`config.mk`:
```
export PLATFORM = ihp-sg13g2
export DESIGN_NAME = decode_stage
export DESIGN_NICKNAME = d
export VERILOG_FILES = /design/src/rtl/decode_stage.sv
export SDC_FILE = /design/constraint.sdc
export NUM_CORES = 1
export LEC_CHECK = 0
export ABC_AREA = 1
export BUFFER_PORTS_ARGS = -buffer_cell sg13g2_buf_2
export CAP_MARGIN = 20
export CORE_MARGIN = 24
export CORE_UTILIZATION = 55
export DETAILED_ROUTE_END_ITERATION = 6
export PLACE_DENSITY = 0.92
export SYNTH_ARGS = -nofsm -noshare
export SYNTH_HDL_FRONTEND = slang
export SYNTH_SLANG_ARGS = --single-unit
```
`constraint.sdc`:
```
create_clock -name elk -period 3.45 [get_ports elk]
set_input_delay 1.035 -clock elk [delete_from_list [all_inputs] [get_ports elk]]
set_output_delay 1.035 -clock elk [all_outputs]
set_load 0.05 [all_outputs]
```
`src/rtl/decode_stage.sv`:
```
// Decode stage: decodes MIPS instructions, reads the register file and loads the
// ID/EX register, stalling on read-after-write hazards tracked by a write-pending scoreboard.
module decode_stage #(
  parameter int XLEN = 32,
  parameter int NREG = 32
) (
  input  logic                    elk,
  input  logic                    nrst,
  input  logic                    if_valid,
  input  logic [31:0]             if_instr,
  input  logic [31:0]             if_pc,
  output logic                    if_ready,
  output logic [$clog2(NREG)-1:0] rd_addrA,
  output logic [$clog2(NREG)-1:0] rd_addrB,
  input  logic [XLEN-1:0]         rd_dataA,
  input  logic [XLEN-1:0]         rd_dataB,
  output logic                    ex_valid,
  input  logic                    ex_ready,
  output logic [3:0]              ex_op,
  output logic [XLEN-1:0]         ex_opA,
  output logic [XLEN-1:0]         ex_opB,
  output logic [XLEN-1:0]         ex_imm,
  output logic                    ex_use_imm,
  output logic [$clog2(NREG)-1:0] ex_dest,
  output logic                    ex_we,
  output logic [31:0]             ex_pc,
  input  logic                    wb_en,
  input  logic [$clog2(NREG)-1:0] wb_addr,
  input  logic                    flush,
  output logic                    err
);
  localparam int RW = $clog2(NREG);

  typedef enum logic [3:0] {
    OP_NOP = 4'd0, OP_ADD = 4'd1, OP_SUB = 4'd2, OP_AND = 4'd3, OP_OR = 4'd4,
    OP_SLT = 4'd5, OP_LW = 4'd6, OP_SW = 4'd7, OP_BEQ = 4'd8
  } op_t;

  logic [5:0]    opcode, funct;
  logic [RW-1:0] rs, rt, rd;
  assign opcode = if_instr[31:26];
  assign rs     = if_instr[25:21];
  assign rt     = if_instr[20:16];
  assign rd     = if_instr[15:11];
  assign funct  = if_instr[5:0];

  assign rd_addrA = rs;
  assign rd_addrB = rt;

  op_t           dec_op;
  logic          dec_use_imm, dec_we_raw, dec_we, dec_bad, use_rs, use_rt;
  logic [RW-1:0] dec_dest;
  logic [XLEN-1:0] dec_imm;

  always_comb begin
    dec_op      = OP_NOP;
    dec_use_imm = 1'b0;
    dec_we_raw  = 1'b0;
    dec_dest    = '0;
    use_rs      = 1'b0;
    use_rt      = 1'b0;
    dec_bad     = 1'b0;
    case (opcode)
      6'h00: begin
        use_rs     = 1'b1;
        use_rt     = 1'b1;
        dec_dest   = rd;
        dec_we_raw = 1'b1;
        case (funct)
          6'h20: dec_op = OP_ADD;
          6'h22: dec_op = OP_SUB;
          6'h24: dec_op = OP_AND;
          6'h25: dec_op = OP_OR;
          6'h2A: dec_op = OP_SLT;
          default: begin
            use_rs     = 1'b0;
            use_rt     = 1'b0;
            dec_dest   = '0;
            dec_we_raw = 1'b0;
            dec_bad    = 1'b1;
          end
        endcase
      end
      6'h08: begin
        dec_op = OP_ADD; dec_use_imm = 1'b1; dec_dest = rt; dec_we_raw = 1'b1; use_rs = 1'b1;
      end
      6'h23: begin
        dec_op = OP_LW; dec_use_imm = 1'b1; dec_dest = rt; dec_we_raw = 1'b1; use_rs = 1'b1;
      end
      6'h2B: begin
        dec_op = OP_SW; dec_use_imm = 1'b1; use_rs = 1'b1; use_rt = 1'b1;
      end
      6'h04: begin
        dec_op = OP_BEQ; use_rs = 1'b1; use_rt = 1'b1;
      end
      default: dec_bad = 1'b1;
    endcase
  end

  // r0 is never written, so an instruction targeting it neither writes nor reserves it.
  assign dec_we  = dec_we_raw && (dec_dest != '0);
  assign dec_imm = {{(XLEN-16){if_instr[15]}}, if_instr[15:0]};

  logic            ex_valid_reg, ex_use_imm_reg, ex_we_reg, err_reg;
  op_t             ex_op_reg;
  logic [XLEN-1:0] ex_opA_reg, ex_opB_reg, ex_imm_reg;
  logic [RW-1:0]   ex_dest_reg;
  logic [31:0]     ex_pc_reg;
  logic [NREG-1:0] busy_reg, busy_next;
  logic            hazard, xfer;

  // Hazard looks only at registered busy: a same-cycle writeback lands at the same edge.
  assign hazard   = (use_rs && busy_reg[rs]) || (use_rt && busy_reg[rt]);
  assign if_ready = !nrst && !flush && !hazard && (!ex_valid_reg || ex_ready);
  assign xfer     = if_valid && if_ready;

  genvar gi;
  generate
    for (gi = 0; gi < NREG; gi++) begin : g_busy
      if (gi == 0) begin : g_zero
        assign busy_next[gi] = 1'b0;
      end else begin : g_bit
        logic set_hit, clr_hit;
        assign set_hit = xfer && dec_we && (dec_dest == RW'(gi));
        assign clr_hit = (wb_en && (wb_addr == RW'(gi))) ||
                         (flush && ex_valid_reg && ex_we_reg && (ex_dest_reg == RW'(gi)));
        // A new reservation outranks a clear of the same register.
        assign busy_next[gi] = set_hit || (busy_reg[gi] && !clr_hit);
      end
    end
  endgenerate

  always_ff @(posedge elk) begin
    if (nrst) begin
      ex_valid_reg   <= 1'b0;
      ex_op_reg      <= OP_NOP;
      ex_opA_reg     <= '0;
      ex_opB_reg     <= '0;
      ex_imm_reg     <= '0;
      ex_use_imm_reg <= 1'b0;
      ex_dest_reg    <= '0;
      ex_we_reg      <= 1'b0;
      ex_pc_reg      <= '0;
      busy_reg       <= '0;
      err_reg        <= 1'b0;
    end else begin
      busy_reg <= busy_next;
      if (flush) begin
        ex_valid_reg <= 1'b0;
      end else if (xfer) begin
        ex_valid_reg   <= 1'b1;
        ex_op_reg      <= dec_op;
        ex_opA_reg     <= rd_dataA;
        ex_opB_reg     <= rd_dataB;
        ex_imm_reg     <= dec_imm;
        ex_use_imm_reg <= dec_use_imm;
        ex_dest_reg    <= dec_dest;
        ex_we_reg      <= dec_we;
        ex_pc_reg      <= if_pc;
        if (dec_bad) err_reg <= 1'b1;
      end else if (ex_ready) begin
        ex_valid_reg <= 1'b0;
      end
    end
  end

  assign ex_valid   = ex_valid_reg;
  assign ex_op      = ex_op_reg;
  assign ex_opA     = ex_opA_reg;
  assign ex_opB     = ex_opB_reg;
  assign ex_imm     = ex_imm_reg;
  assign ex_use_imm = ex_use_imm_reg;
  assign ex_dest    = ex_dest_reg;
  assign ex_we      = ex_we_reg;
  assign ex_pc      = ex_pc_reg;
  assign err        = err_reg;
endmodule

```
Yosys cells after proc, flatten, opt, wreduce, memory -nomap -nowiden
Cells that the tools add are included.

Order comparisons: 2. Eq/ne operators: 102. Mux-type cells: 17. Bitwise operators: 1. Reductions and logical operators: 244.

Operators with widths (number): $eq A5 B5 Y1 const B (48); $logic_and A1 B1 Y1 (134); $eq A5 B4 Y1 const B (24); $logic_or A1 B1 Y1 (64); $eq A5 B3 Y1 const B (12); $eq A6 B6 Y1 const B (7); $logic_not A1 Y1 (35); $eq A5 B2 Y1 const B (6); $pmux W4 S5 (1); $eq A5 B1 Y1 const B (3); $pmux W3 S5 (1); $lt A5 B6 Y1 const B (2); $bmux W1 S5 (2); $pmux W5 S2 (1); $pmux W1 S2 (4); $mux W1 (7); $eq A6 B3 Y1 const B (1); $eq A6 B4 Y1 const B (1); $logic_not A6 Y1 (1); $reduce_or A2 Y1 (3); $mux W5 (1); $reduce_bool A5 Y1 (1); $reduce_or A5 Y1 (1); $reduce_or A4 Y1 (1); other kinds (5) (5).

Register bits: 157. Bits of input ports: 139. Output and inout bits: 152. Word-level logic and storage cells: 378.

Logic depth before layout (Yosys ltp)
Gate-level depths: netlist of the first run.

Depth in word-level cells: 13. Gate-level depth with buffers: 17. Depth with buffers taken out: 15.

Worst setup path before layout of the first run
No wires, ideal clock.

Kind: input -> output. From: input if_instr[23]. To: output if_ready. Data arrival time: 1.968 ns. Data required time: 2.415 ns. Path slack: 0.447 ns. Stages: 9. Path through: buf_2 -> buf_1 -> o21ai_1 -> nand3_1 -> nand3_1 -> nand3_1 -> nand2_1 -> nor2_1 -> nor2_1.

Longest elaborated chain between the ends: 7.

RTL lines: start: declaration (line 10) `input logic [31:0] if_instr,`; $bmux W1 S5 (line 113) `assign hazard = (use_rs && busy_reg[rs]) || (use_rt && busy_reg[rt]);`; $mux W1 (implied by the code) (line 113); $logic_and A1 B1 Y1 (line 113); $logic_or A1 B1 Y1 (line 113); $logic_not A1 Y1 (line 114) `assign if_ready = !nrst && !flush && !hazard && (!ex_valid_reg || ex_ready);`; $logic_and A1 B1 Y1 (2 in series) (line 114); end: declaration (line 12) `output logic if_ready,`.

Every way passes these cells. The select of a mux whose other input is x is not followed.

Worst setup path after layout of the first run
From: input if_instr[31]. To: output if_ready.

Longest elaborated chain between the ends: 8.

RTL lines: $eq A6 B6 Y1, or another cell as far along (line 63) `case (opcode)`; $reduce_or A4 Y1 (no source line) / $reduce_or A2 Y1 (equally long branches); $pmux W1 S2 (line 63); $logic_and A1 B1 Y1 (line 113); $logic_or A1 B1 Y1 (*) (line 113); $logic_not A1 Y1 (*) (line 114); $logic_and A1 B1 Y1 (*) (2 in series) (line 114).

Mark *: on every way between the ends. The rest lies on a longest branch, timed or not.

==> flow_summary.json, run 1 <==
{
  "initial_utilization_pct": 56.3,
  "gp_congestion": 0.607,
  "drt-vias-per-instance": 6.06,
  "synth_flop_cell": "dfrbpq_1",
  "drt-initial-drc-count": 871,
  "synth_common_cells": "a21oi_1 (170), inv_1 (167), dfrbpq_1 (156), o21ai_1 (145), nand2_1 (92)",
  "clk_pin_slew_ns": 0.03,
  "setup_ws_ns": 0.200,
  "top_post_synthesis_cells_by_area": "dfrbpq_1 (50%), a21oi_1 (10%), o21ai_1 (8.7%)",
  "synth_simple_gate_area_share_pct": 17.4,
  "cts_htree_levels": 5,
  "critical_path.slowest_cell": "nor3_1",
  "worst_ep_required_time_ns": 2.41,
  "setup_violations": 0,
  "global_route_wire_length_before_repair_um": 67100,
  "drc": 0,
  "n_antenna_cell": 0,
  "drv_fanout": 1,
  "critical-path-top-cell-by-count": "nor2_1",
  "clk_path_buf_depth": 3,
  "ioPinCount": 291,
  "synth.yosys.seq_area_share_pct": 50.5,
  "ir_worst_vdd_uv": 6040,
  "layout-drive-gt1-share_pct": 24.5,
  "grt_use_total_pct": 13.1,
  "crit_arrival_ns": 2.21,
  "preCtsSetupSlack_ns": 0.243,
  "grt_antenna_before_repair": 0,
  "timing.final.hold_violations": 0,
  "min_path_type": "reg2reg",
  "max_cap_violations": 0,
  "cts_made_buffers": 49,
  "critPathLaunchType": "input port",
  "clock_tree.root_cell": "buf_8",
  "fmax_mhz": 308,
  "dp_cells": 1500,
  "final_worst_path_cycle_share_pct": 94.2,
  "worst_pin_slew_ns": 0.492,
  "critical_path.cell_chain": "buf_2 -> nand2_1 -> nor3_1 -> nand2_1 -> inv_1 -> nor2_1 -> inv_1 -> nor3_1 -> nor2_1 -> nor2_1 -> buf_2",
  "detail-route-antenna-nets": 0,
  "cts_num_sinks": 156,
  "dominant_combinational_cell_family_by_area_after_synthesis": "compound AO/OA/AOI/OAI gates",
  "syn_area_per_cell_um2": 14.4,
  "area_delta_synth_final_pct": 33.9,
  "setup_repair_after_global_routing_missed_its_margin": "no",
  "p_leak_uw": 0.574,
  "firstDrtPassIters": 5,
  "die_width_um": 214,
  "post_cts_resized": 0,
  "synth_top_area_share_pct": 50.5,
  "placement.io_buffers": 290,
  "non_filler_instance_count_after_layout": 1553,
  "crit_path_max_incr_delay_ns": 0.24,
  "status": "finished with violations",
  "tapcell.inserted": 0,
  "design.die.area_um2": 45800,
  "routed_wl_um": 46100,
  "compound_gate_portion_of_the_synthesized_area_pct": 20.0,
  "detail_route.wirelength.metal2_um": 23300,
  "grt.overflow.total": 0,
  "insertion_delay_of_the_later_clocked_pin_in_the_worst_skew_pair_ns": 0.37,
  "wl_per_cell_um": 29.7,
  "finalSetupTns_ns": 0,
  "coreArea_um2": 26900,
  "core.rowCount": 43,
  "synth.distinct_cells": 25,
  "synthDominantAreaCellType": "dfrbpq_1",
  "cts_post_setup_buffers_inserted": 0,
  "synth_mux_area_share_pct": 0,
  "netlist_instances": 1054,
  "routed-via-count": 9408,
  "post-dp-hpwl_um": 34400,
  "largest_net_degree_at_the_start_of_global_routing": 17,
  "die_y_um": 214,
  "yosysWarnings": 1,
  "violations": "fanout limit",
  "endpoint_kind": "output port",
  "first_global_vias": 8951,
  "yosysMostFrequentCell": "a21oi_1",
  "mappedNetlistArea_um2": 15100,
  "finalMaxSlewViolations": 0,
  "power-per-cell-area_nw_per_um2": 251,
  "slew_headroom_pct": 80.4,
  "metal3_length_um": 18500,
  "synth_seq_cells": 156,
  "synthXorXnorAreaFrac_pct": 0,
  "timing.final.crit_period_ns": 3.25,
  "worst_case_clock_skew_ns": 0.0106,
  "tritoncts_clock_tree": "built",
  "startpoint_to_endpoint_class_of_the_critical_path": "in2out",
  "wl_metal4_um": 4220,
  "final_net_count": 1690,
  "critical_path_peak_fanout": 4,
  "hold_fix_buffers_at_cts": 0
}
[placed cells by master, fill, tap and decap left out]
cell type / count
nand3b_1: 4
tiehi: 156
nand4_1: 31
dfrbpq_1: 156
buf_8: 34
a21oi_1: 170
inv_1: 171
nor3_1: 9
a21oi_2: 11
nand3_1: 81
nor2_1: 36
buf_16: 16
nand2_1: 92
nor2b_1: 16
buf_2: 297
nand2_2: 3
buf_1: 90
nand2b_1: 13
inv_2: 4
nor4_1: 2
nor2_2: 11
a22oi_1: 1
nor3_2: 4
o21ai_1: 145
[where the power goes]
part           switching [µW]  internal [µW]
Sequential               31.5           2540
Clock                     624           1380
Combinational             359            146
Total                    1010           4070
[routing by layer]
metal | track usage (%) | vias up | share of wire [%]
Metal5 | 0 | - | 0.17
Metal4 | 1.05 | 12 | 9.2
Metal3 | 18.8 | 633 | 40
Metal2 | 34.7 | 4346 | 51
Metal1 | - | 4417 | -
[worst paths after layout]
check,cells after the start,endpoint,slack [ns],start
worst min register to register,2,err$_SDFFE_PP0P_,0.30,err$_SDFFE_PP0P_
worst max register to register,17,ex_opA[9]$_SDFFE_PP0P_,1.43,busy_reg[10]$_SDFF_PP0_
worst min-delay path,2,err$_SDFFE_PP0P_,0.30,err$_SDFFE_PP0P_
worst max-delay path,11,if_ready,0.20,if_instr[31]
[per-stage QoR]
stage	hold WS (ns)	utilization, %	cell area (µm²)	total power [µW]
4_1_cts	0.297	75.3	20300	5070
5_1_grt	0.324	75.3	20300	5200
3_3_place_gp	0.290	69.7	18700	3050
2_1_floorplan	0.287	-	16300	2890
3_5_place_dp	0.287	69.7	18700	3070
6_report	0.301	75.3	20300	5080
[cells by family (layout without fill, tap and decap cells)]
family | after synthesis | after routing
other | 1 | 156
AND/OR/NAND/NOR | 302 | 302
flip-flops | 156 | 156
AO/OA/AOI/OAI | 327 | 327
buffers and inverters | 268 | 612
[layout make-up]
type / instances / area [µm²]
multi-input cells: 629 / 5660
clock inverters: 4 / 21.8
fillers: 1104 / 6640
inverters: 171 / 938
flip-flops and latches: 156 / 7640
clock buffers: 49 / 1500
repair buffers: 388 / 3370
tie cells: 156 / 1130
[worst max-delay path: cells and delay by family]
kind                   cells  cell delay [ns]
AND/OR/NAND/NOR            7             0.84
buffers and inverters      4             0.32
Note: power is estimated with default switching activity, not from simulation.
==> inputs of run 2 (changes only) <==
Settings changed: CORE_ASPECT_RATIO from default to 1.4.
==> flow_summary.json, run 2 (synthesis gave the netlist of run 1 again) <==
{
  "status": "finished with violations",
  "violations": "fanout limit",
  "cts_num_sinks": 156,
  "seq_area_um2": 7640,
  "worst_case_clock_skew_ns": 0.0202,
  "routed_wl_um": 43700,
  "n_antenna_cell": 0,
  "design.die.area_um2": 46000,
  "switching_power_uw": 1010,
  "placement.io_buffers": 290,
  "largest_net_degree_at_the_start_of_global_routing": 17,
  "setup_violations": 0,
  "die_y_um": 244,
  "hold_fix_buffers_at_cts": 0,
  "post-dp-hpwl_um": 35000,
  "startpoint_to_endpoint_class_of_the_critical_path": "in2out",
  "area_delta_synth_final_pct": 34.3,
  "clock_tree.root_cell": "buf_8",
  "routed-via-count": 9156,
  "critical_path_peak_fanout": 8,
  "cts_post_setup_buffers_inserted": 0,
  "fmax_mhz": 311,
  "max_cap_violations": 0,
  "power-per-cell-area_nw_per_um2": 250,
  "total_placed_instance_area_um2": 18800,
  "die_width_um": 188,
  "crit_arrival_ns": 2.18,
  "report.power.total_uw": 5070,
  "finalSetupTns_ns": 0,
  "post-route-util_pct": 75.3,
  "gp_congestion": 0.606,
  "core.rowCount": 51,
  "clk_path_buf_depth": 3,
  "power_switching_share_pct": 19.9,
  "ir_worst_vdd_uv": 11000,
  "finalMaxSlewViolations": 0,
  "tritoncts_clock_tree": "built",
  "ioPinCount": 291,
  "multi_input_comb_area_um2": 5660,
  "final_cell_area_um2": 20300,
  "final_common_cell": "buf_2",
  "p_leak_uw": 0.566,
  "power.combinational.fraction_pct": 9.8,
  "initial_utilization_pct": 56.0,
  "clk_pin_slew_ns": 0.03,
  "fill_cells": 1162,
  "tapcell.inserted": 0,
  "grt_use_total_pct": 12.4,
  "timing.final.crit_period_ns": 3.22,
  "wl_per_cell_um": 28.0,
  "worst_pin_slew_ns": 0.533,
  "coreArea_um2": 27000,
  "critPathTopFamily": "simple AND/OR/NAND/NOR gates",
  "cell_internal_power_dissipation_uw": 4070,
  "critPathLaunchType": "input port",
  "final_worst_path_cycle_share_pct": 93.2,
  "setup_repair_after_global_routing_missed_its_margin": "no",
  "final_net_count": 1698,
  "timing.final.hold_violations": 0,
  "critical_path.cell_chain": "buf_2 -> buf_2 -> buf_2 -> nand2_1 -> nand3_1 -> nand3_1 -> nand3_1 -> nand2_1 -> nand2_1 -> nand2_1 -> nand2_1 -> nand2_1 -> nor2_1 -> buf_2",
  "cts_htree_levels": 5,
  "worstPathBufferInverterCount": 4,
  "min_path_type": "reg2reg",
  "drv_fanout": 1,
  "power.share.clock_pct": 39.5,
  "mostFrequentLayoutCells": "buf_2 (298), inv_1 (171), a21oi_1 (170)",
  "firstDrtPassIters": 5,
  "detail-route-antenna-nets": 0,
  "grt.overflow.total": 0,
  "post_cts_resized": 0,
  "drt-initial-drc-count": 854,
  "crit_path_max_incr_delay_ns": 0.17,
  "grt_antenna_before_repair": 0,
  "critical_path.slowest_cell": "buf_2",
  "drc": 0,
  "drt-vias-per-instance": 5.87,
  "slew_headroom_pct": 78.7,
  "layout-drive-gt1-share_pct": 24.4,
  "endpoint_kind": "output port",
  "worst_ep_required_time_ns": 2.41,
  "power.sequential.fraction_pct": 50.7,
  "first_global_vias": 8639,
  "insertion_delay_of_the_later_clocked_pin_in_the_worst_skew_pair_ns": 0.38,
  "cts_made_buffers": 49,
  "global_route_wire_length_before_repair_um": 64000,
  "critical-path-top-cell-by-count": "nand2_1"
}
[run 2: metrics by stage]
step | hold slack [ns] | setup slack [ns] | cells
floorplan | 0.287 | 0.447 | 1209
global placement | 0.302 | 0.319 | 1508
detailed placement | 0.307 | 0.261 | 1508
CTS | 0.314 | 0.256 | 1561
global route | 0.338 | 0.106 | 1561
finish | 0.309 | 0.234 | 1561
[run 2: final cells by class]
| class | instances | share of cell area, % |
|---|---|---|
| flip-flops and latches | 156 | 37.6 |
| inverters | 171 | 4.61 |
| repair buffers | 396 | 16.9 |
| clock inverters | 4 | 0.107 |
| tie cells | 156 | 5.57 |
| clock buffers | 49 | 7.40 |
| multi-input cells | 629 | 27.9 |
[run 2: final timing paths]
kind              slack (ns)                    from                endpoint  depth (start not counted)
setup / recovery        0.23            if_instr[18]                if_ready                         14
hold / removal          0.31        err$_SDFFE_PP0P_        err$_SDFFE_PP0P_                          2
setup reg to reg        1.45  busy_reg[9]$_SDFF_PP0_  ex_pc[26]$_SDFFE_PP0P_                         17
hold reg to reg         0.31        err$_SDFFE_PP0P_        err$_SDFFE_PP0P_                          2
[run 2: metal layers]
metal,up-vias,routed length (µm),track usage [%]
Metal5,-,106,0
Metal4,8,3750,1.19
Metal3,548,17100,16.8
Metal2,4168,22600,33.9
Metal1,4432,-,-
[run 2: worst min-delay path, stage by stage, from the launching register on]
cell and delay [ns]:
dfrbpq_1 0.19, a21oi_1 0.05, nor2_1 0.04
[run 2: power by group through the flow]
| stage | registers, µW | logic (µW) | clock network (µW) |
|---|---|---|---|
| after global placement | 2590 | 472 | 0 |
| after CTS | 2570 | 491 | 2010 |
| after floorplan | 2700 | 195 | 0 |
| after global routing | 2570 | 534 | 2100 |
| after detailed placement | 2590 | 484 | 0 |
| final | 2570 | 500 | 2000 |
==> inputs of run 3 (changes only) <==
Settings changed: CORE_MARGIN 24 to 20, CORE_UTILIZATION 55 to 48, PLACE_DENSITY 0.92 to 0.85.
Clock period 3.45 ns to 2.8 ns, I/O delays scaled along.
==> flow_summary.json, run 3 (synthesis gave the netlist of run 1 again) <==
{
  "grt.overflow.total": 0,
  "power-per-cell-area_nw_per_um2": 304,
  "endpoint_kind": "output port",
  "critical_path.reg2reg.endpoint": "ex_pc[6]$_SDFFE_PP0P_",
  "setup_violations": 0,
  "violations": "fanout limit",
  "ff2ff_path_depth": 18,
  "clk_pin_slew_ns": 0.02,
  "insertion_delay_of_the_later_clocked_pin_in_the_worst_skew_pair_ns": 0.38,
  "drc": 0,
  "routed-via-count": 8855,
  "worst_hold_startpoint": "err$_SDFFE_PP0P_",
  "min_delay_path_depth": 2,
  "cts_made_buffers": 49,
  "mostFrequentLayoutCells": "buf_2 (299), inv_1 (171), a21oi_1 (170)",
  "clock_tree.root_cell": "buf_8",
  "reg2reg_setup_slack_ns": 0.81,
  "worst_pin_slew_ns": 0.384,
  "drv_fanout": 1,
  "hold_path_end": "err$_SDFFE_PP0P_",
  "wl_per_cell_um": 26.2,
  "area_delta_synth_final_pct": 35.6,
  "timing.final.crit_period_ns": 2.67,
  "drt-initial-drc-count": 666,
  "core.rowCount": 54,
  "crit_arrival_ns": 1.83,
  "critPathTopFamily": "simple AND/OR/NAND/NOR gates",
  "final_net_count": 1708,
  "largest_net_degree_at_the_start_of_global_routing": 17,
  "tritoncts_clock_tree": "built",
  "max_cap_violations": 0,
  "ioPinCount": 291,
  "gp_congestion": 0.654,
  "n_antenna_cell": 0,
  "grt_antenna_before_repair": 0,
  "switching_power_uw": 1230,
  "post-dp-hpwl_um": 34000,
  "firstDrtPassIters": 5,
  "finalMaxSlewViolations": 0,
  "fmax_mhz": 374,
  "tapcell.inserted": 0,
  "initial_utilization_pct": 49.5,
  "final_worst_path_cycle_share_pct": 95.4,
  "critPathLaunchType": "input port",
  "routed_wl_um": 41200,
  "clk_path_buf_depth": 3,
  "cts_num_sinks": 156,
  "critical_path.cell_chain": "buf_2 -> inv_2 -> nor2_1 -> nand2_2 -> nor2_1 -> nor3_2 -> nand2_1 -> nand2_2 -> nand3b_1 -> nand2_1 -> nand2_2 -> nor2_2 -> buf_8",
  "fill_cells": 1519,
  "critical-path-top-cell-by-count": "nand2_2",
  "power.sequential.fraction_pct": 50.7,
  "cell_internal_power_dissipation_uw": 5020,
  "critical_path.slowest_cell": "nor3_2",
  "grt_use_total_pct": 11.4,
  "placement.io_buffers": 290,
  "drt-vias-per-instance": 5.64,
  "status": "finished with violations",
  "coreArea_um2": 30600,
  "die_y_um": 250,
  "final_common_cell": "buf_2",
  "critical_path_peak_fanout": 3,
  "first_global_vias": 8572,
  "power.combinational.fraction_pct": 9.9,
  "global_route_wire_length_before_repair_um": 61200,
  "worst_case_clock_skew_ns": 0.0219,
  "crit_path_max_incr_delay_ns": 0.14,
  "hold_fix_buffers_at_cts": 0,
  "finalSetupTns_ns": 0,
  "slew_headroom_pct": 84.7,
  "r2r_start": "busy_reg[3]$_SDFF_PP0_",
  "min_path_type": "reg2reg",
  "critical_path_cell_count": 13,
  "p_leak_uw": 0.759,
  "worstPathBufferInverterCount": 3,
  "timing.final.hold_violations": 0,
  "die_width_um": 190,
  "cts_htree_levels": 5,
  "setup_repair_after_global_routing_missed_its_margin": "no",
  "report.power.total_uw": 6250,
  "startpoint_to_endpoint_class_of_the_critical_path": "in2out",
  "power.share.clock_pct": 39.4,
  "detail-route-antenna-nets": 0,
  "ir_worst_vdd_uv": 7980,
  "worst_ep_required_time_ns": 1.96,
  "power_switching_share_pct": 19.7,
  "layout-drive-gt1-share_pct": 25.0,
  "design.die.area_um2": 47600
}
==> run 3: cell types whose count changed in the layout (fill, tap and decap cells not counted) <==
cell,before,now
buf_8,34,40
buf_4,0,2
buf_1,97,98
buf_2,298,299
nand2_1,92,91
nand2_2,3,4
nor2_1,36,35
nor2_2,11,12
==> run 3: area by class of cell <==
type / count / area [µm²] / area share, %
clock buffers: 49 / 1500 / 7.33
flip-flops and latches: 156 / 7640 / 37.2
clock inverters: 4 / 21.8 / 0.106
inverters: 171 / 938 / 4.57
tie cells: 156 / 1130 / 5.52
multi-input cells: 629 / 5670 / 27.6
repair buffers: 406 / 3620 / 17.6
==> run 3: timing repair <==
item                       4_1_cts  5_1_grt
gates resized for setup          0        8
setup buffers                    0        0
setup endpoints to repair        0        1
==> run 3: through the flow <==
| step | instance area, µm² | worst slack [ns] | hold slack [ns] | utilization, % | cells |
|---|---|---|---|---|---|
| floorplan | 16300 | 0.187 | 0.287 | - | 1209 |
| finish | 20500 | 0.129 | 0.279 | 67.2 | 1571 |
| global route | 20500 | 0.00386 | 0.310 | 67.2 | 1571 |
| CTS | 20500 | 0.0395 | 0.282 | 67.0 | 1571 |
| global placement | 19000 | 0.0771 | 0.273 | 62.0 | 1517 |
| detailed placement | 19000 | -0.0279 | 0.275 | 62.0 | 1518 |
==> run 3: power by group through the flow <==
stage / combinational, µW / sequential [µW] / clock, µW
after floorplan: 240 / 3330 / 0
after global placement: 591 / 3190 / 0
after detailed placement: 603 / 3190 / 0
after CTS: 606 / 3170 / 2480
after global routing: 662 / 3170 / 2600
final: 618 / 3170 / 2460
==> run 3: worst max path at each step <==
| stage | from | to | slack [ns] |
|---|---|---|---|
| floorplan | if_instr[23] | if_ready | 0.19 |
| global placement | if_instr[18] | if_ready | 0.08 |
| detailed placement | if_instr[18] | ex_pc[6]$_SDFFE_PP0P_ | -0.03 |
| CTS | if_instr[18] | if_ready | 0.04 |
| global route | if_instr[18] | if_ready | 0.004 |
| finish | if_instr[5] | if_ready | 0.13 |
==> run 3: routing by layer <==
metal | wire length (µm) | vias up | track usage (%)
Metal5 | 29 | - | 0
Metal4 | 2530 | 4 | 0.388
Metal3 | 17600 | 409 | 16.9
Metal2 | 21000 | 3991 | 29.8
Metal1 | - | 4451 | -
==> run 3: tightest hold or removal path, stage by stage, from the launching register on <==
cell,delay (ns)
dfrbpq_1,0.17
a21oi_1,0.04
nor2_1,0.03
